`config.mk`:
```
export PLATFORM = ihp-sg13g2
export DESIGN_NAME = gen1_skp_scheduler_flat
export DESIGN_NICKNAME = d
export VERILOG_FILES = /design/src/rtl/gen1_skp_scheduler_if.sv /design/src/rtl/gen1_skp_scheduler.sv /design/src/flat_wrapper.sv
export SDC_FILE = /design/constraint.sdc
export NUM_CORES = 1
export LEC_CHECK = 0
export BUFFER_PORTS_ARGS = -buffer_cell sg13g2_buf_1
export CAP_MARGIN = 20
export CORE_AREA = 18 18 120 123
export CTS_CLUSTER_DIAMETER = 120
export CTS_CLUSTER_SIZE = 8
export DETAILED_ROUTE_END_ITERATION = 16
export DIE_AREA = 0 0 138 141
export HOLD_SLACK_MARGIN = 0.05
export PLACE_DENSITY = 0.77
export SLEW_MARGIN = 20
export SYNTH_ARGS = -nofsm -noshare
export SYNTH_HDL_FRONTEND = slang
export SYNTH_SLANG_ARGS = --single-unit
```
`constraint.sdc`:
```
create_clock -name clk_i -period 1.3 [get_ports clk_i]
set_input_delay 0.26 -clock clk_i [delete_from_list [all_inputs] [get_ports clk_i]]
set_output_delay 0.26 -clock clk_i [all_outputs]
set_load 0.03 [all_outputs]
```
`src/rtl/gen1_skp_scheduler_if.sv`:
```
// Upstream beat stream in, scrambler-facing beat stream out.
// master: beat source and sink; slave: the SKP scheduler.
interface gen1_skp_scheduler_if;
  logic [31:0] data_i;
  logic [3:0]  data_k_i;
  logic        data_valid_i;
  logic        sop_i;
  logic        eop_i;
  logic        data_ready_o;
  logic [31:0] data_o;
  logic [3:0]  data_k_o;
  logic        data_valid_o;

  modport master (
    output data_i, data_k_i, data_valid_i,
    output sop_i, eop_i,
    input  data_ready_o,
    input  data_o, data_k_o, data_valid_o
  );

  modport slave (
    input  data_i, data_k_i, data_valid_i,
    input  sop_i, eop_i,
    output data_ready_o,
    output data_o, data_k_o, data_valid_o
  );
endinterface

```
`src/rtl/gen1_skp_scheduler.sv`:
```
// Gen1 SKP ordered-set scheduler: passes beats, inserts COM+3xSKP between packets.
// Ports: clk_i, rst_ni, enable_i, force_skp_i, pipe_width_i, bus (slave), skp_pending_o.
module gen1_skp_scheduler #(
  parameter int unsigned SKP_INTERVAL = 1180,
  parameter int unsigned CNT_W        = 16
) (
  input  logic                    clk_i,
  input  logic                    rst_ni,
  input  logic                    enable_i,
  input  logic                    force_skp_i,
  input  logic [5:0]              pipe_width_i,
  gen1_skp_scheduler_if.slave     bus,
  output logic                    skp_pending_o
);

  localparam logic [7:0] COM = 8'hBC;
  localparam logic [7:0] SKP = 8'h1C;
  localparam logic [CNT_W-1:0] INTV =
    CNT_W'(SKP_INTERVAL);

  typedef enum logic {
    S_DATA,
    S_SKP
  } state_t;

  state_t           state_q;
  logic [1:0]       idx_q;
  logic [CNT_W-1:0] cnt_q;
  logic             in_pkt_q;
  logic             pend_q;
  logic [31:0]      do_q;
  logic [3:0]       ko_q;
  logic             vo_q;

  logic [2:0]       nbytes;
  logic [1:0]       last_idx;
  logic             ready;
  logic             accept;
  logic             go_skp;
  logic             skp_last;
  logic [CNT_W:0]   cnt_sum;
  logic [CNT_W-1:0] cnt_inc;
  logic [CNT_W-1:0] cnt_nx;
  logic             thresh;
  logic [31:0]      skp_data;
  logic [3:0]       skp_k;
  logic [3:0]       sidx;

  // Unknown widths fall back to the full 4-byte beat.
  always_comb begin
    nbytes   = 3'd4;
    last_idx = 2'd0;
    unique case (1'b1)
      pipe_width_i == 6'd8: begin
        nbytes   = 3'd1;
        last_idx = 2'd3;
      end
      pipe_width_i == 6'd16: begin
        nbytes   = 3'd2;
        last_idx = 2'd1;
      end
      default: ;
    endcase
  end

  // Stall upstream only between packets once a set is owed.
  assign ready = (state_q == S_DATA)
               && !(pend_q && !in_pkt_q);
  assign accept = bus.data_valid_i && ready;
  assign go_skp = (state_q == S_DATA)
                && pend_q && !in_pkt_q;
  assign skp_last = (state_q == S_SKP)
                  && (idx_q == last_idx);

  assign cnt_sum = {1'b0, cnt_q}
                 + {{(CNT_W-2){1'b0}}, nbytes};
  assign cnt_inc = cnt_sum[CNT_W] ? '1
                 : cnt_sum[CNT_W-1:0];

  always_comb begin
    cnt_nx = cnt_q;
    if (!enable_i)
      cnt_nx = '0;
    else if (accept)
      cnt_nx = cnt_inc;
  end

  // Uses the post-beat count so the set is owed right after
  // the beat that crosses the interval.
  assign thresh = enable_i && (cnt_nx >= INTV);

  // Symbol n of the ordered set lands in lane n - idx*B.
  always_comb begin
    skp_data = '0;
    skp_k    = '0;
    sidx     = '0;
    for (int l = 0; l < 4; l++) begin
      sidx = ({2'b00, idx_q} * {1'b0, nbytes})
           + 4'(l);
      if (4'(l) < {1'b0, nbytes}) begin
        skp_data[8*l +: 8] =
          (sidx == 4'd0) ? COM : SKP;
        skp_k[l] = 1'b1;
      end
    end
  end

  always_ff @(posedge clk_i or negedge rst_ni) begin
    if (!rst_ni) begin
      state_q  <= S_DATA;
      idx_q    <= '0;
      cnt_q    <= '0;
      in_pkt_q <= 1'b0;
      pend_q   <= 1'b0;
      do_q     <= '0;
      ko_q     <= '0;
      vo_q     <= 1'b0;
    end else begin
      do_q <= '0;
      ko_q <= '0;
      vo_q <= 1'b0;
      unique case (state_q)
        S_DATA: begin
          cnt_q <= cnt_nx;
          if (accept) begin
            do_q <= bus.data_i;
            ko_q <= bus.data_k_i;
            vo_q <= 1'b1;
            if (bus.eop_i)
              in_pkt_q <= 1'b0;
            else if (bus.sop_i)
              in_pkt_q <= 1'b1;
          end
          if (go_skp) begin
            state_q <= S_SKP;
            idx_q   <= '0;
            cnt_q   <= '0;
          end else if (force_skp_i || thresh) begin
            pend_q <= 1'b1;
          end
        end
        S_SKP: begin
          do_q  <= skp_data;
          ko_q  <= skp_k;
          vo_q  <= 1'b1;
          idx_q <= idx_q + 2'd1;
          if (skp_last) begin
            state_q <= S_DATA;
            idx_q   <= '0;
            pend_q  <= 1'b0;
          end
        end
      endcase
    end
  end

  assign bus.data_ready_o = ready;
  assign bus.data_o       = do_q;
  assign bus.data_k_o     = ko_q;
  assign bus.data_valid_o = vo_q;
  assign skp_pending_o    = pend_q;

endmodule

```
`src/flat_wrapper.sv`:
```
// flat-port wrapper written by rule: the top's interface ports become plain ports
module gen1_skp_scheduler_flat 
#(
  parameter int unsigned SKP_INTERVAL = 1180,
  parameter int unsigned CNT_W        = 16
)
  (clk_i, rst_ni, enable_i, force_skp_i, pipe_width_i, skp_pending_o, bus_data_i, bus_data_k_i, bus_data_valid_i, bus_sop_i, bus_eop_i, bus_data_ready_o, bus_data_o, bus_data_k_o, bus_data_valid_o);
  gen1_skp_scheduler_if bus_i ();
  input  logic clk_i;
  input  logic rst_ni;
  input  logic enable_i;
  input  logic force_skp_i;
  input  logic [5:0] pipe_width_i;
  output logic skp_pending_o;
  input wire logic [$bits(bus_i.data_i)-1:0] bus_data_i;
  input wire logic [$bits(bus_i.data_k_i)-1:0] bus_data_k_i;
  input wire logic [$bits(bus_i.data_valid_i)-1:0] bus_data_valid_i;
  input wire logic [$bits(bus_i.sop_i)-1:0] bus_sop_i;
  input wire logic [$bits(bus_i.eop_i)-1:0] bus_eop_i;
  output wire logic [$bits(bus_i.data_ready_o)-1:0] bus_data_ready_o;
  output wire logic [$bits(bus_i.data_o)-1:0] bus_data_o;
  output wire logic [$bits(bus_i.data_k_o)-1:0] bus_data_k_o;
  output wire logic [$bits(bus_i.data_valid_o)-1:0] bus_data_valid_o;
  assign bus_i.data_i = bus_data_i;
  assign bus_i.data_k_i = bus_data_k_i;
  assign bus_i.data_valid_i = bus_data_valid_i;
  assign bus_i.sop_i = bus_sop_i;
  assign bus_i.eop_i = bus_eop_i;
  assign bus_data_ready_o = bus_i.data_ready_o;
  assign bus_data_o = bus_i.data_o;
  assign bus_data_k_o = bus_i.data_k_o;
  assign bus_data_valid_o = bus_i.data_valid_o;
  gen1_skp_scheduler #(.SKP_INTERVAL(SKP_INTERVAL), .CNT_W(CNT_W)) u_core (.clk_i(clk_i), .rst_ni(rst_ni), .enable_i(enable_i), .force_skp_i(force_skp_i), .pipe_width_i(pipe_width_i), .bus(bus_i), .skp_pending_o(skp_pending_o));
endmodule
```
`ihp-sg13g2_excerpts/config.mk`:
```
# From ihp-sg13g2/config.mk (excerpt)
# The design's config.mk overrides what is set with ?=.
export DONT_USE_CELLS += \
sg13g2_lgcp_1 \
sg13g2_sighold \
sg13g2_slgcp_1 \
sg13g2_dfrbp_2
export CORE_MARGIN ?= 17.5
export PLACE_DENSITY ?= 0.65
export MIN_ROUTING_LAYER    ?= Metal2
export MAX_ROUTING_LAYER    ?= Metal5
```
`ihp-sg13g2_excerpts/tech.lef`:
```
# From ihp-sg13g2/lef/sg13g2_tech.lef (excerpt)
LAYER Metal2
  TYPE ROUTING ;
  DIRECTION VERTICAL ;
  PITCH 0.48 ;
  WIDTH 0.20 ;
END Metal2
LAYER Metal3
  TYPE ROUTING ;
  DIRECTION HORIZONTAL ;
  PITCH 0.42 ;
  WIDTH 0.20 ;
END Metal3
LAYER Metal4
  TYPE ROUTING ;
  DIRECTION VERTICAL ;
  PITCH 0.48 ;
  WIDTH 0.20 ;
END Metal4
LAYER Metal5
  TYPE ROUTING ;
  DIRECTION HORIZONTAL ;
  PITCH 0.42 ;
  WIDTH 0.20 ;
END Metal5
# From ihp-sg13g2/lef/sg13g2_stdcell.lef (excerpt)
SITE CoreSite
  CLASS CORE ;
  SIZE 0.48 BY 3.78 ;
END CoreSite
```
`ihp-sg13g2_excerpts/setRC.tcl`:
```
# From ihp-sg13g2/setRC.tcl (excerpt)
# Resistance in kohm and capacitance in pF, per um of wire. Final timing uses extracted values instead.
set_layer_rc -layer Metal2 -resistance 2.53519E-03 -capacitance 1.69121E-04
set_layer_rc -layer Metal3 -resistance 1.54329E-03 -capacitance 1.82832E-04
set_layer_rc -layer Metal4 -resistance 6.31424E-04 -capacitance 1.66454E-04
set_layer_rc -layer Metal5 -resistance 6.84051E-04 -capacitance 8.57431E-05
set_wire_rc -signal -resistance 2.07259E-03 -capacitance 1.73072E-04
set_wire_rc -clock -resistance 2.48603E-03 -capacitance 1.44812E-04
```
`ihp-sg13g2_excerpts/cells.lib`:
```
/* An excerpt, not the whole library; the values are those that the flow read. It holds, for a
   selection of cell families, the type with the most instances after synthesis (run 1). It also
   covers part of the worst setup path after layout (run 1). Some of that path's arcs have their
   delay table, with only the index points near the path's slews and loads. Where several tables fit
   an arc's edges, the slowest sets its delay; tables that set no delay on this path are left out.
   Everything else is left out. */
/* ihp-sg13g2/lib/sg13g2_stdcell_typ_1p20V_25C.lib */
library (sg13g2_stdcell_typ_1p20V_25C) {
  delay_model : table_lookup;
  capacitive_load_unit (1,pf);
  leakage_power_unit : "1pW";
  time_unit : "1ns";
  voltage_unit : "1V";
  input_threshold_pct_fall : 50;
  input_threshold_pct_rise : 50;
  nom_temperature : 25;
  nom_voltage : 1.2;
  output_threshold_pct_fall : 50;
  output_threshold_pct_rise : 50;
  slew_lower_threshold_pct_fall : 20;
  slew_lower_threshold_pct_rise : 20;
  slew_upper_threshold_pct_fall : 80;
  slew_upper_threshold_pct_rise : 80;
  operating_conditions (sg13g2_stdcell_typ_1p20V_25C) {
    process : 1;
    temperature : 25;
    voltage : 1.2;
  }
  lu_table_template (TIMING_DELAY_7x7ds1) {
    variable_1 : input_net_transition;
    variable_2 : total_output_net_capacitance;
  }
  cell (sg13g2_a21o_1) {
    area : 12.7008;
    cell_leakage_power : 158.296;
    pin (X) {
      direction : "output";
      function : "((A1*A2)+B1)";
    }
    pin (A1) {
      direction : "input";
      capacitance : 0.00271758;
      rise_capacitance : 0.00270998;
      fall_capacitance : 0.00272519;
    }
    pin (A2) {
      direction : "input";
      capacitance : 0.00280734;
      rise_capacitance : 0.00285139;
      fall_capacitance : 0.00276328;
    }
    pin (B1) {
      direction : "input";
      capacitance : 0.00263163;
      rise_capacitance : 0.00269596;
      fall_capacitance : 0.00256731;
    }
  }
  cell (sg13g2_a22oi_1) {
    area : 10.8486;
    pin (Y) {
      direction : "output";
      function : "!((A1*A2)+(B1*B2))";
      timing () {
        related_pin : "A2";
        timing_sense : negative_unate;
        timing_type : combinational;
        when : "(A1 * B1)";
        cell_fall (TIMING_DELAY_7x7ds1) {
          index_1 ("0.0186, 0.0966, 0.174");
          index_2 ("0.001, 0.0234");
          values ( \
            "0.0483823, 0.143352", \
            "0.0785711, 0.180684", \
            "0.0991092, 0.213344" \
          );
        }
      }
    }
    pin (A1) {
      direction : "input";
      capacitance : 0.00310361;
      rise_capacitance : 0.00308057;
      fall_capacitance : 0.00312665;
    }
    pin (A2) {
      direction : "input";
      capacitance : 0.00309569;
      rise_capacitance : 0.00314706;
      fall_capacitance : 0.00304433;
    }
    pin (B1) {
      direction : "input";
      capacitance : 0.00303787;
      rise_capacitance : 0.00317505;
      fall_capacitance : 0.0029007;
    }
    pin (B2) {
      direction : "input";
      capacitance : 0.00301539;
      rise_capacitance : 0.00307879;
      fall_capacitance : 0.002952;
    }
  }
  cell (sg13g2_buf_1) {
    area : 7.2576;
    pin (X) {
      direction : "output";
      function : "A";
      timing () {
        related_pin : "A";
        timing_sense : positive_unate;
        timing_type : combinational;
        cell_fall (TIMING_DELAY_7x7ds1) {
          index_1 ("0.0966, 0.174");
          index_2 ("0.001, 0.0234");
          values ( \
            "0.0854813, 0.142136", \
            "0.105421, 0.163464" \
          );
        }
      }
    }
    pin (A) {
      direction : "input";
      capacitance : 0.00226339;
      rise_capacitance : 0.00229273;
      fall_capacitance : 0.00223405;
    }
  }
  cell (sg13g2_dfrbpq_1) {
    area : 48.9888;
    cell_leakage_power : 510.516;
    pin (Q) {
      direction : "output";
      function : "IQ";
      timing () {
        related_pin : "CLK";
        timing_sense : non_unate;
        timing_type : rising_edge;
        cell_rise (TIMING_DELAY_7x7ds1) {
          index_1 ("0.0186, 0.0966");
          index_2 ("0.001, 0.0234");
          values ( \
            "0.156312, 0.221556", \
            "0.193883, 0.259702" \
          );
        }
      }
    }
    pin (CLK) {
      direction : "input";
      capacitance : 0.00276968;
      rise_capacitance : 0.00296935;
      fall_capacitance : 0.00253673;
    }
    pin (D) {
      direction : "input";
      capacitance : 0.00141962;
      rise_capacitance : 0.00140953;
      fall_capacitance : 0.00142972;
    }
    pin (RESET_B) {
      direction : "input";
      capacitance : 0.00508666;
      rise_capacitance : 0.00509659;
      fall_capacitance : 0.00507838;
    }
    ff (IQ,IQN) {
      clear : "RESET_B'";
      clocked_on : "CLK";
      next_state : "D";
    }
  }
  cell (sg13g2_nand2b_2) {
    area : 14.5152;
    pin (Y) {
      direction : "output";
      function : "!(!A_N*B)";
      timing () {
        related_pin : "A_N";
        timing_sense : positive_unate;
        timing_type : combinational;
        cell_fall (TIMING_DELAY_7x7ds1) {
          index_1 ("0.0186, 0.0966");
          index_2 ("0.001, 0.0468, 0.078");
          values ( \
            "0.0842136, 0.188233, 0.254974", \
            "0.122387, 0.226631, 0.293458" \
          );
        }
      }
    }
    pin (A_N) {
      direction : "input";
      capacitance : 0.00219968;
      rise_capacitance : 0.00223209;
      fall_capacitance : 0.00216728;
    }
    pin (B) {
      direction : "input";
      capacitance : 0.00561566;
      rise_capacitance : 0.00570838;
      fall_capacitance : 0.00552294;
    }
  }
  cell (sg13g2_o21ai_1) {
    area : 9.072;
    cell_leakage_power : 126.64;
    pin (Y) {
      direction : "output";
      function : "!((A1+A2)*B1)";
      timing () {
        related_pin : "B1";
        timing_sense : negative_unate;
        timing_type : combinational;
        when : "(!A1 * A2)";
        cell_fall (TIMING_DELAY_7x7ds1) {
          index_1 ("0.0186, 0.0966, 0.174, 0.3294");
          index_2 ("0.001, 0.0234, 0.039");
          values ( \
            "0.0305325, 0.125421, 0.189685", \
            "0.0513187, 0.164905, 0.230136", \
            "0.0623565, 0.198658, 0.268314", \
            "0.0764785, 0.250706, 0.332275" \
          );
        }
      }
    }
    pin (A1) {
      direction : "input";
      capacitance : 0.00337155;
      rise_capacitance : 0.00346418;
      fall_capacitance : 0.00327892;
    }
    pin (A2) {
      direction : "input";
      capacitance : 0.0033406;
      rise_capacitance : 0.00352754;
      fall_capacitance : 0.00315366;
    }
    pin (B1) {
      direction : "input";
      capacitance : 0.00320963;
      rise_capacitance : 0.00329962;
      fall_capacitance : 0.00311964;
    }
  }
}
```
# Word level (Yosys, flattened, before mapping)
# Cells that the tools add are included.
dict set report totals {
  reg_bits 58
  in_bits 49
  output_inout_bits 39
  elab_cells 80
}
dict set report classes {
  add_sub_neg 5
  mul 1
  n_lt_le_gt_ge 5
  eq_ne 7
  n_mux 36
  n_bitwise 1
  n_reduce_logical 17
}
# operator count
set ops {}
lappend ops {{two-way mux 16 bit} 4}
lappend ops {{two-way mux 8 bit} 8}
lappend ops {{one-hot mux 32 bit (2 select lines)} 1}
lappend ops {{two-way mux 32 bit} 1}
lappend ops {{adder 16 x 3 -> 17 bit} 1}
lappend ops {{greater-or-equal comparator 16 x 11 -> 1 bit, second input constant} 1}
lappend ops {{logical NOT 4 bit} 4}
lappend ops {{two-way mux 1 bit} 12}
lappend ops {{adder 4 x 2 -> 4 bit, second input constant} 2}
lappend ops {{one-hot mux 2 bit (2 select lines)} 2}
lappend ops {{one-hot mux 4 bit (2 select lines)} 1}
lappend ops {{logical AND 1 bit} 7}
lappend ops {{== test 6 x 4 -> 1 bit, second input constant} 1}
lappend ops {{== test 6 x 5 -> 1 bit, second input constant} 1}
lappend ops {{< comparator 1 x 3 -> 1 bit, first input constant} 2}
lappend ops {{< comparator 2 x 3 -> 1 bit, first input constant} 2}
lappend ops {{inequality test 2 bit, second input constant} 3}
lappend ops {{one-hot mux 1 bit (2 select lines)} 3}
lappend ops {{one-hot mux 3 bit (2 select lines)} 1}
lappend ops {{AND reduction 3 bit} 2}
lappend ops {{adder 4 x 1 -> 4 bit, second input constant} 1}
lappend ops {{multiplier 2 x 3 -> 4 bit} 1}
lappend ops {{two-way mux 2 bit} 2}
lappend ops {{two-way mux 4 bit} 1}
lappend ops {{other kinds (7)} 8}

# Longest topological paths before layout
# Gate-level depths: netlist (run 1).
dict set report logic_depth {
  depth_word 13
  ltp_mapped 7
  mapped_depth_nobuf 6
}

# Worst setup path after synthesis (run 1)
# Ideal clock, no wire load.
dict set report synth_path {
  kind {register -> register}
  from {register u_core.pend_q (netlist: u_core.skp_pending_o)}
  to {register u_core.cnt_q[12]}
  setup_ns 0.124
  arrival_time_ns 1.180
  required_ns 1.176
  path_slack_ns -0.004
  stages_incl_launch_ff 7
  n_path_buf 0
  synth_period_minus_slack_ns 1.304
  path_cell_list {dfrbpq_1 nor2b_1 nor2_1 nand2_2 nor2_1 a21oi_1 a21oi_1}
}
dict set report synth_via {
  elab_chain_len 7
  elab_cells_between_ends 9
  classes_between {3 x mux; 6 x reduce/logical}
}
# item line_no
set synth_lines {}
lappend synth_lines {{start, declared} gen1_skp_scheduler.sv:30} ;# logic pend_q;
lappend synth_lines {{start signal, assigned} gen1_skp_scheduler.sv:114} ;# pend_q <= 1'b0;
lappend synth_lines {{start signal, assigned} gen1_skp_scheduler.sv:139} ;# pend_q <= 1'b1;
lappend synth_lines {{start signal, assigned} gen1_skp_scheduler.sv:150} ;# pend_q <= 1'b0;
lappend synth_lines {{logical AND 1 bit} gen1_skp_scheduler.sv:68} ;# && !(pend_q && !in_pkt_q);
lappend synth_lines {{logical NOT 1 bit} gen1_skp_scheduler.sv:68}
lappend synth_lines {{logical AND 1 bit} gen1_skp_scheduler.sv:68}
lappend synth_lines {{net bus_data_ready_o} flat_wrapper.sv:20} ;# output wire logic [$bits(bus_i.data_ready_o)-1:0] bus_data_ready_o;
lappend synth_lines {{logical AND 1 bit} gen1_skp_scheduler.sv:69} ;# assign accept = bus.data_valid_i && ready;
lappend synth_lines {{two-way mux 16 bit} gen1_skp_scheduler.sv:84} ;# else if (accept)
lappend synth_lines {{two-way mux 16 bit} gen1_skp_scheduler.sv:82} ;# if (!enable_i)
lappend synth_lines {{two-way mux 16 bit} gen1_skp_scheduler.sv:134} ;# if (go_skp) begin
lappend synth_lines {{end signal, assigned} gen1_skp_scheduler.sv:124} ;# cnt_q <= cnt_nx;
lappend synth_lines {{end, declared} gen1_skp_scheduler.sv:28} ;# logic [CNT_W-1:0] cnt_q;
# The timed path passes the listed nets, and every way through them passes these cells.
# A chain may end at the register's enable or synchronous reset.

# Worst setup path in the final report (run 1)
dict set report layout_path {
  from {register u_core.cnt_q[5]}
  to {register u_core.cnt_q[7]}
}
dict set report layout_via {
  elab_chain_len 5
}
# item line_no
set layout_lines {}
lappend layout_lines {{adder 16 x 3 -> 17 bit} gen1_skp_scheduler.sv:76} ;# + {{(CNT_W-2){1'b0}}, nbytes};
lappend layout_lines {{two-way mux 16 bit} gen1_skp_scheduler.sv:77} ;# assign cnt_inc = cnt_sum[CNT_W] ? '1
lappend layout_lines {{two-way mux 16 bit} gen1_skp_scheduler.sv:84}
lappend layout_lines {{two-way mux 16 bit} gen1_skp_scheduler.sv:82}
lappend layout_lines {{two-way mux 16 bit} gen1_skp_scheduler.sv:134}
# No other way between the ends.

# The excerpt's cells in the synthesized netlist (run 1)
# cell count area_um2
set synth_cell_usage {}
lappend synth_cell_usage {dfrbpq_1 58 2841.4}
lappend synth_cell_usage {o21ai_1 28 254.0}
lappend synth_cell_usage {a21o_1 22 279.4}
lappend synth_cell_usage {a22oi_1 8 86.8}
lappend synth_cell_usage {buf_1 8 58.1}
lappend synth_cell_usage {{other types (24)} 140 1255.6}
lappend synth_cell_usage {total 264 4775.2}

# Slew, load and delay along the final worst setup path (run 1)
# Extracted parasitics: loads include the wires, and delays are computed at the effective capacitance, not at the whole load.
dict set report layout_launch {
  kind {register -> register}
  launch_clk_at_ns 0.3220
}
# cell arc edge_in_out input_wire_delay_ns input_slew_ns fanout output_load_pF cell_delay_ns out_arrival_ns
set layout_path_arcs {}
lappend layout_path_arcs {dfrbpq_1 {CLK -> Q} {rise -> rise} 0.0000 0.0298 2 0.0085 0.1835 0.5055}
lappend layout_path_arcs {nand4_1 {D -> Y} {rise -> fall} 0.0001 0.0444 2 0.0113 0.1734 0.6790}
lappend layout_path_arcs {buf_1 {A -> X} {fall -> fall} 0.0001 0.1548 1 0.0090 0.1210 0.8001}
lappend layout_path_arcs {nor4_2 {D -> Y} {fall -> rise} 0.0002 0.0403 1 0.0048 0.0918 0.8921}
lappend layout_path_arcs {o21ai_1 {B1 -> Y} {rise -> fall} 0.0000 0.1090 1 0.0090 0.0948 0.9870}
lappend layout_path_arcs {buf_2 {A -> X} {fall -> fall} 0.0002 0.0784 6 0.0284 0.1259 1.1131}
lappend layout_path_arcs {nand2b_2 {A_N -> Y} {fall -> fall} 0.0001 0.0563 3 0.0135 0.1310 1.2442}
lappend layout_path_arcs {o21ai_1 {A2 -> Y} {fall -> rise} 0.0002 0.0555 1 0.0063 0.1106 1.3549}
lappend layout_path_arcs {a22oi_1 {A2 -> Y} {rise -> fall} 0.0001 0.0995 1 0.0026 0.0866 1.4415}
dict set report layout_capture {
  arrival_time_ns 1.4415
  required_ns 1.4954
  path_slack_ns 0.0539
}

==> impl_metrics.ini, run 1 <==
[floorplanning]
io_pins = 88
rows = 27
die_area_um2 = 19500
fp.coreArea_um2 = 10400
die_x_um = 138
tapCellCount = 0
die_y_um = 141
initial_core_util_pct = 46.0

[layout]
syn_to_final_growth_pct = 32.8
nets = 477
final_cell_mix = buf_1 (144), dfrbpq_1 (58), o21ai_1 (28), a21o_1 (22)
final_common_cell = buf_1
antenna_cells = 0
fin_area_um2 = 6340
drive_gt1_share_pct = 8.80

[sta]
drv_fanout = 1
fin_crit_sh_pct = 95.9
finalClockSkew_ps = 5.49
grt_setup_unrepaired = true
hold_viol = 0
drv_slew = 0
post-route-min-period_ps = 1250
fmax_mhz = 802
relSlewSlack_pct = 88.1
setup_viol = 0
tightest_slew_ps = 298
fin_tns_setup_ps = 0
timing.hold.ws_ps = 75.6

[clock_network]
cts_hold_buf = 0
htreeDepth = 4
cts_tree = done
cts_sinks = 58
clkTransAtPathRegs_ps = 30
cts_made_buffers = 17
clock_latency_ps = 330
cts_max_path_buffers = 2
root_buffer = buf_4

[logic_synthesis]
synth-compound-area-share_pct = 17.4
synth_xor_area_share_pct = 0.304
syn_area_um2 = 4780
synth_warnings = 1
synth-simple-area-share_pct = 19.2
synthMuxAreaShare_pct = 0.380
ys_types = 29
synth_comb_area_leader = simple AND/OR/NAND/NOR gates
ys_ff_latch = 58
synthCells = 264
synth_area_per_cell_um2 = 18.1
seq_area_frac_synth_pct = 59.5
synth_nets = 313

[route]
ant_nets = 0
routed_wl_mm = 10.1
drtPass1Iterations = 4
vias_per_cell = 5.62
drcViolationCount = 0
drt_iter0_markers = 152
vias = 2429
wl_per_cell_um = 23.4

[outcome]
violations = max-fanout violations
status = complete, but fails checks

[grt]
grt_max_degree = 17
antenna_found_initial = 0
use_metal2_pct = 19.3
busiest_layer = Metal2
grt_pass1_vias = 2404
grt_util_metal3_pct = 11.3
grtUsagemetal4_pct = 0
grt_first_pass_wirelength_mm = 15.9
track_usage_pct = 7.37
grt_overflow = 0

[critical_path]
cp.arrival_ps = 1440
critPathLaunchType = register
worstSetupPathType = reg2reg
required_ps = 1500
worstSetupEndpointType = register
cp_max_fo = 6

[min_path]
hp-class = in2reg

[power]
ir_drop_mv = 10.5
p_total_mw = 6.23
total_leakage_power_nw = 292
p_per_area_nw_per_um2 = 982

[placed_design]
placed_cell_area_um2 = 5860
numPortBuffers = 87
post-dp-hpwl_mm = 8.16
gp_congestion = 0.570

[flow_run]
drv_cap = 0
-- synth_stat cells --
library cell,n,area [um2]
o21ai_1,28,254
inv_1,13,70.8
nand3_1,6,54.4
or2_1,4,36.3
nor2b_1,10,90.7
nand3b_1,1,12.7
dfrbpq_1,58,2840
mux2_1,1,18.1
a22oi_1,8,86.8
nor2_2,2,21.8
or3_1,1,12.7
nand2_2,1,10.9
buf_4,1,14.5
nand4_1,4,43.5
and2_1,20,181
or4_1,1,14.5
nor3_1,5,45.4
xor2_1,1,14.5
nor2_1,18,131
buf_1,8,58.1
nand2_1,11,79.8
buf_2,1,9.07
nor4_1,6,65.3
a221oi_1,2,29.0
a21oi_1,20,181
nor3_2,1,16.3
a21o_1,22,279
and3_1,3,38.1
nand2b_1,7,63.5
-- metal layers --
| layer | wire, um | vias to the layer above |
|---|---|---|
| Metal1 | - | 1301 |
| Metal4 | 317 | 0 |
| Metal5 | 0 | - |
| Metal2 | 5270 | 1073 |
| Metal3 | 4510 | 55 |
-- worst max-delay path, cell delays in order, from the launching register on --
cell	delay, ps
dfrbpq_1	180
nand4_1	170
buf_1	120
nor4_2	90
o21ai_1	90
buf_2	130
nand2b_2	130
o21ai_1	110
a22oi_1	90
-- cell type report --
type                    count  area [um2]
clock buffers              17         392
clock inverters             6        32.7
fillers                   526        4040
inverters                  13        70.8
multi-input cells         183        1810
flip-flops and latches     58        2840
repair buffers            155        1190
-- final timing paths --
kind	depth (start not counted)	slack (ps)	from	endpoint
setup reg to reg	8	50	u_core.cnt_q[5]	u_core.cnt_q[7]
setup / recovery	8	50	u_core.cnt_q[5]	u_core.cnt_q[7]
min in group asynchronous	1	240	rst_ni	u_core.cnt_q[2]
hold / removal	2	80	bus_eop_i	u_core.in_pkt_q
max in group asynchronous	3	670	rst_ni	u_core.bus.data_o[28]
hold reg to reg	2	320	u_core.in_pkt_q	u_core.in_pkt_q
-- kinds of logic (layout without fill, tap and decap cells) --
| kind of cell | after synthesis | after routing |
|---|---|---|
| AND/OR/NAND/NOR | 101 | 101 |
| AO/OA/AOI/OAI | 80 | 80 |
| flip-flops | 58 | 58 |
| buffers and inverters | 23 | 191 |
| XOR/XNOR | 1 | 1 |
| multiplexers | 1 | 1 |
-- sequential cells by signal (all words and copies together), names as in the netlist --
name and count:
u_core.skp_pending_o 1, u_core.cnt_q 16, u_core.bus.data_k_o 4, u_core.bus.data_valid_o 1, u_core.state_q 1, u_core.in_pkt_q 1, u_core.bus.data_o 32, u_core.idx_q 2
-- per-stage QoR --
step | instances | util, % | setup WS [ps]
2_1_floorplan | 264 | - | 95.5
3_3_place_gp | 405 | 56.4 | -24.9
3_5_place_dp | 405 | 56.4 | -41.5
4_1_cts | 428 | 60.5 | 5.04
5_1_grt | 432 | 61.1 | -20.8
6_report | 432 | 61.1 | 53.9
-- power breakdown --
part           switching (mW)  total (mW)  internal, mW
Sequential              0.103        3.18          3.07
Clock                   0.519        1.46         0.938
Combinational            1.04        1.59         0.553
Total                    1.66        6.23          4.56
-- what timing repair did --
| action | 4_1_cts | 5_1_grt |
|---|---|---|
| setup endpoints to repair | 0 | 17 |
| resized for setup | 0 | 6 |
| setup buffers | 0 | 4 |
(Power assumes the default switching activity.)
==> inputs of run 2 (changes only) <==
--- a/config.mk
+++ b/config.mk
@@ -12,6 +12,7 @@
 export CTS_CLUSTER_SIZE = 8
 export DETAILED_ROUTE_END_ITERATION = 16
 export DIE_AREA = 0 0 138 141
+export GPL_TIMING_DRIVEN = 0
 export HOLD_SLACK_MARGIN = 0.05
 export PLACE_DENSITY = 0.77
 export SLEW_MARGIN = 20
==> run 2 against run 1 <==
Compared with the run above:
- the flow still finishes with violations (max-fanout violations)
- hold slack got worse by 5.5 ps
- utilization decreased by 0.87 points
- wire length increased by 6.6%
- sequential cell count unchanged
- maximum frequency increased by 0.33%
- clock skew increased by 3.0 ps
- sequential power about the same
- non-clock buffer count decreased by 17
- global-route usage increased by 0.24 points
- first-iteration DRC count increased by 5.9%
- critical path depth unchanged
- critical endpoint is now u_core.cnt_q[12]
- largest cell class unchanged
==> impl_metrics.ini, run 2 (synthesized netlist as in run 1, its figures left out) <==
[route]
routed_wl_mm = 10.8
drtPass1Iterations = 4
wl_per_cell_um = 25.9
drt_iter0_markers = 161
ant_nets = 0
vias = 2445
drcViolationCount = 0
vias_per_cell = 5.89

[grt]
antenna_found_initial = 0
grt_max_degree = 17
grt_first_pass_wirelength_mm = 16.3
grt_pass1_vias = 2442
track_usage_pct = 7.62
grt_overflow = 0

[power]
clkPwrFrac_pct = 23.2
p_seq_share_pct = 51.1
p_per_area_nw_per_um2 = 1000
p_int_mw = 4.58
ir_drop_mv = 8.38
total_leakage_power_nw = 296
p_total_mw = 6.27
power_switching_mw = 1.70
pwr-share-comb_pct = 25.8
p_sw_share_pct = 27.1

[sta]
relSlewSlack_pct = 85.8
hold_viol = 0
drv_slew = 0
setup_viol = 0
tightest_slew_ps = 355
fin_crit_sh_pct = 95.5
drv_fanout = 1
timing.hold.ws_ps = 70.1
finalClockSkew_ps = 8.51
fmax_mhz = 805
post-route-min-period_ps = 1240

[critical_path]
cp.arrival_ps = 1440
crit_chain = nand2b_2 > nor3_1 > o21ai_1 > buf_2 > buf_4 > or2_1 > o21ai_1 > a21oi_1
reg2regPathDepth = 8
max_stage_delay_ps = 220
crit_path_start = u_core.state_q
worstSetupPathType = reg2reg
critPathLaunchType = register
rrSetupSlack_ps = 60
cpMostUsedCell = o21ai_1
cp_max_fo = 8
worstSetupEndpointType = register
required_ps = 1500
critPathSlowestCell = dfrbpq_1
r2r-start = u_core.state_q
reg2reg_to = u_core.cnt_q[12]

[clock_network]
cts_sinks = 58
clkTransAtPathRegs_ps = 30
cts_tree = done
root_buffer = buf_4
cts_made_buffers = 17
htreeDepth = 4
cts_max_path_buffers = 2
clock_latency_ps = 330

[outcome]
violations = max-fanout violations
status = complete, but fails checks

[floorplanning]
initial_core_util_pct = 46.0
die_y_um = 141
fp.coreArea_um2 = 10400
rows = 27
tapCellCount = 0
io_pins = 88
die_area_um2 = 19500
die_x_um = 138

[flow_run]
drv_cap = 0

[min_path]
hold_depth = 2
hold-path-endpoint = u_core.in_pkt_q
hp-class = in2reg
min_from = bus_eop_i

[layout]
syn_to_final_growth_pct = 30.9
nets = 460
final_cell_mix = buf_1 (121), dfrbpq_1 (51), o21ai_1 (28), a21o_1 (22)
utilization_pct = 60.2
drive_gt1_share_pct = 12.3
largest_reg_flops = 32
antenna_cells = 0
final_common_cell = buf_1

[placed_design]
numPortBuffers = 87
gp_congestion = 0.568
post-dp-hpwl_mm = 8.14
-- run 2: cell types whose count changed in the layout (fill, tap and decap cells not counted), sizes merged --
cell         before  now
dlygate4sd3       0    1
buf             172  154
-- run 2: through the flow --
step,worst slack [ps],TNS (ps),area [um2],cells
finish,57.9,0,6250,415
global placement,-566,-34160,5410,351
detailed placement,-295,-8300,5560,371
global route,-27.3,-147,6250,415
CTS,1.87,0,6090,404
floorplan,95.5,0,4780,264
-- run 2: worst max-delay path, delay by kind of cell, from the launching register on --
kind,cells,cell delay [ps]
buffers and inverters,2,200
flip-flops,1,220
AND/OR/NAND/NOR,3,430
AO/OA/AOI/OAI,3,270
-- run 2: power groups by stage --
| stage | registers (mW) | clock network [mW] | logic (mW) |
|---|---|---|---|
| 2_1_floorplan | 3.57 | 0 | 0.608 |
| 3_3_place_gp | 3.21 | 0 | 1.43 |
| 3_5_place_dp | 3.22 | 0 | 1.52 |
| 4_1_cts | 3.20 | 1.47 | 1.56 |
| 5_1_grt | 3.23 | 1.57 | 1.75 |
| 6_report | 3.20 | 1.45 | 1.62 |
-- run 2: area by class of cell --
class | count | area [um2]
multi-input cells | 183 | 1820
fillers | 550 | 4130
plain buffers | 10 | 81.6
inverters | 13 | 70.8
repair buffers | 128 | 1010
clock inverters | 6 | 32.7
flip-flops and latches | 58 | 2850
clock buffers | 17 | 392
-- run 2: layer usage --
metal   global-route usage, %  wire length, um
Metal2                   19.3             5350
Metal3                   12.1             4830
Metal4                      0              587
Metal5                      0                0
-- run 2: repair_timing --
action	in CTS	in global routing
resized for setup	10	18
hold buffers	0	1
endpoints found under the hold margin	0	1
pin swaps	4	9
endpoints found under the setup margin	33	32
setup buffers	10	10
-- run 2: worst max path at each step --
stage          slack, ps  cells after the start                   end
2_1_floorplan        100                      6  u_core.skp_pending_o
3_3_place_gp        -570                      1  u_core.bus.data_o[6]
3_5_place_dp        -290                      9  u_core.skp_pending_o
4_1_cts                2                      8       u_core.cnt_q[5]
5_1_grt              -30                      8      u_core.cnt_q[12]
6_report              60                      8      u_core.cnt_q[12]
==> inputs of run 3 (changes only) <==
--- a/config.mk
+++ b/config.mk
@@ -15,6 +15,7 @@
 export GPL_TIMING_DRIVEN = 0
 export HOLD_SLACK_MARGIN = 0.05
 export PLACE_DENSITY = 0.77
+export SETUP_SLACK_MARGIN = 0.4
 export SLEW_MARGIN = 20
 export SYNTH_ARGS = -nofsm -noshare
 export SYNTH_HDL_FRONTEND = slang
==> run 3 against run 2 <==
Compared with the run above:
- the run ends with max-fanout violations, negative setup slack unresolved
- register-to-register slack lost 110 ps
- largest power group unchanged
- sequential share of layout area shrank 9.5 points
- cell count grew 14%
- sequential power increased by 4%
==> impl_metrics.ini, run 3 (synthesized netlist as in run 1, its figures left out) <==
[outcome]
status = complete, but fails checks
violations = max-fanout violations, negative setup slack

[floorplanning]
rows = 27
die_y_um = 141
die_area_um2 = 19500
io_pins = 88
initial_core_util_pct = 46.0
tapCellCount = 0
die_x_um = 138
fp.coreArea_um2 = 10400

[critical_path]
worstSetupEndpointType = register
worstSetupPathType = reg2reg
cp.arrival_ps = 1520
cpLargestDelayFamily = compound AO/OA/AOI/OAI gates
crit_cells = 10
required_ps = 1470
critPathSlowestCell = dfrbpq_2
reg2reg_to = u_core.skp_pending_o
critPathBufInv = 4
cp_max_fo = 4
crit_chain = nor2b_2 > buf_8 > buf_1 > buf_1 > nor2_2 > buf_8 > o21ai_1 > a21oi_2 > o21ai_1 > a221oi_1
reg2regPathDepth = 10
r2r-start = u_core.skp_pending_o
critPathLaunchType = register
max_stage_delay_ps = 210
rrSetupSlack_ps = -50

[min_path]
hp-class = in2reg
hold_depth = 2
hold-path-endpoint = u_core.bus.data_o[22]
min_from = bus_data_i[22]

[layout]
drive_gt1_share_pct = 36.7
largest_reg_flops = 32
antenna_cells = 0
syn_to_final_growth_pct = 67.4
nets = 510
fillers = 352
fin_area_um2 = 7990
final_cell_mix = buf_1 (104), buf_8 (61), dfrbpq_1 (31), buf_2 (30), o21ai_1 (28)
utilization_pct = 77.0
final_common_cell = buf_1

[flow_run]
drv_cap = 0

[clock_network]
cts_hold_buf = 0
htreeDepth = 4
clkTransAtPathRegs_ps = 40
cts_max_path_buffers = 2
root_buffer = buf_4
cts_tree = done
cts_made_buffers = 17
clock_latency_ps = 330
cts_sinks = 58

[route]
ant_nets = 0
routed_wl_mm = 16.3
drtPass1Iterations = 5
route.metal4.wl_mm = 1.75
dr_wl_metal3_mm = 6.46
wl_per_cell_um = 34.4
drt_iter0_markers = 417
wl_metal2_mm = 8.08
drcViolationCount = 0
vias = 3135
vias_per_cell = 6.61

[power]
p_int_mw = 5.92
clkPwrFrac_pct = 19.9
total_leakage_power_nw = 250
pwr-share-comb_pct = 39.8
power_switching_mw = 2.32
ir_drop_mv = 8.83
p_per_area_nw_per_um2 = 1030
p_seq_share_pct = 40.3
p_sw_share_pct = 28.1

[sta]
grt_setup_unrepaired = true
relSlewSlack_pct = 89.9
layout_setup_ws_ps = -51.7
tightest_slew_ps = 254
drv_slew = 0
hold_viol = 0
finalClockSkew_ps = 8.09
fin_crit_sh_pct = 104
post-route-min-period_ps = 1350
drv_fanout = 1
fmax_mhz = 740
setup_viol = 3

[placed_design]
gp_congestion = 0.565
placed_cell_area_um2 = 5620
numPortBuffers = 87
post-dp-hpwl_mm = 8.15

[grt]
antenna_found_initial = 0
grt_pass1_vias = 2752
grt_overflow = 0
grt_first_pass_wirelength_mm = 19.7
track_usage_pct = 9.19
grt_max_degree = 17
[run 3: cell types whose count changed in the layout (fill, tap and decap cells not counted), sizes merged]
cell | previous run | this run
dlygate4sd3 | 1 | 0
buf | 154 | 214
[run 3: stage by stage]
stage	power, mW	TNS (ps)	worst slack (ps)	hold slack, ps	instances
2_1_floorplan	4.22	0	106	271	264
3_3_place_gp	4.69	-35750	-614	290	351
3_5_place_dp	4.78	-7440	-312	288	372
4_1_cts	7.09	0	133	63.1	451
5_1_grt	8.49	-915	-138	56.8	474
6_report	8.23	-62.0	-51.7	77.1	474
[run 3: routing by layer]
metal,up-vias,track usage (%),share of wire (%)
Metal3,253,13.6,40
Metal5,-,0,0.074
Metal1,1378,-,-
Metal2,1496,24.3,50
Metal4,8,0.514,11
[run 3: power by group through the flow]
| stage | Sequential [mW] | Clock, mW | Combinational [mW] |
|---|---|---|---|
| 3_5_place_dp | 3.21 | 0 | 1.56 |
| 5_1_grt | 3.35 | 1.73 | 3.41 |
| 4_1_cts | 3.20 | 1.58 | 2.30 |
| 3_3_place_gp | 3.21 | 0 | 1.48 |
| 2_1_floorplan | 3.58 | 0 | 0.646 |
| 6_report | 3.32 | 1.64 | 3.27 |
[run 3: repair_timing]
action	4_1_cts	5_1_grt
pin swaps	44	32
resized for setup	123	113
setup endpoints to repair	113	106
setup buffers	47	23
[run 3: how the worst max path moves through the flow]
stage          slack [ps]            startpoint               endpoint
2_1_floorplan         110       pipe_width_i[0]   u_core.skp_pending_o
3_3_place_gp         -610                rst_ni  u_core.bus.data_o[22]
3_5_place_dp         -310       pipe_width_i[0]   u_core.skp_pending_o
4_1_cts               130       u_core.cnt_q[5]       u_core.cnt_q[11]
5_1_grt              -140  u_core.skp_pending_o   u_core.skp_pending_o
6_report              -50  u_core.skp_pending_o   u_core.skp_pending_o
[run 3: area by class of cell]
class	count	area, um2	share of cell area, %
Buffer	10	234	2.93
Clock buffer	26	457	5.72
Clock inverter	6	32.7	0.409
Inverter	13	83.5	1.04
Multi-Input combinational cell	183	1940	24.2
Sequential cell	58	2890	36.2
Timing Repair Buffer	178	2360	29.5
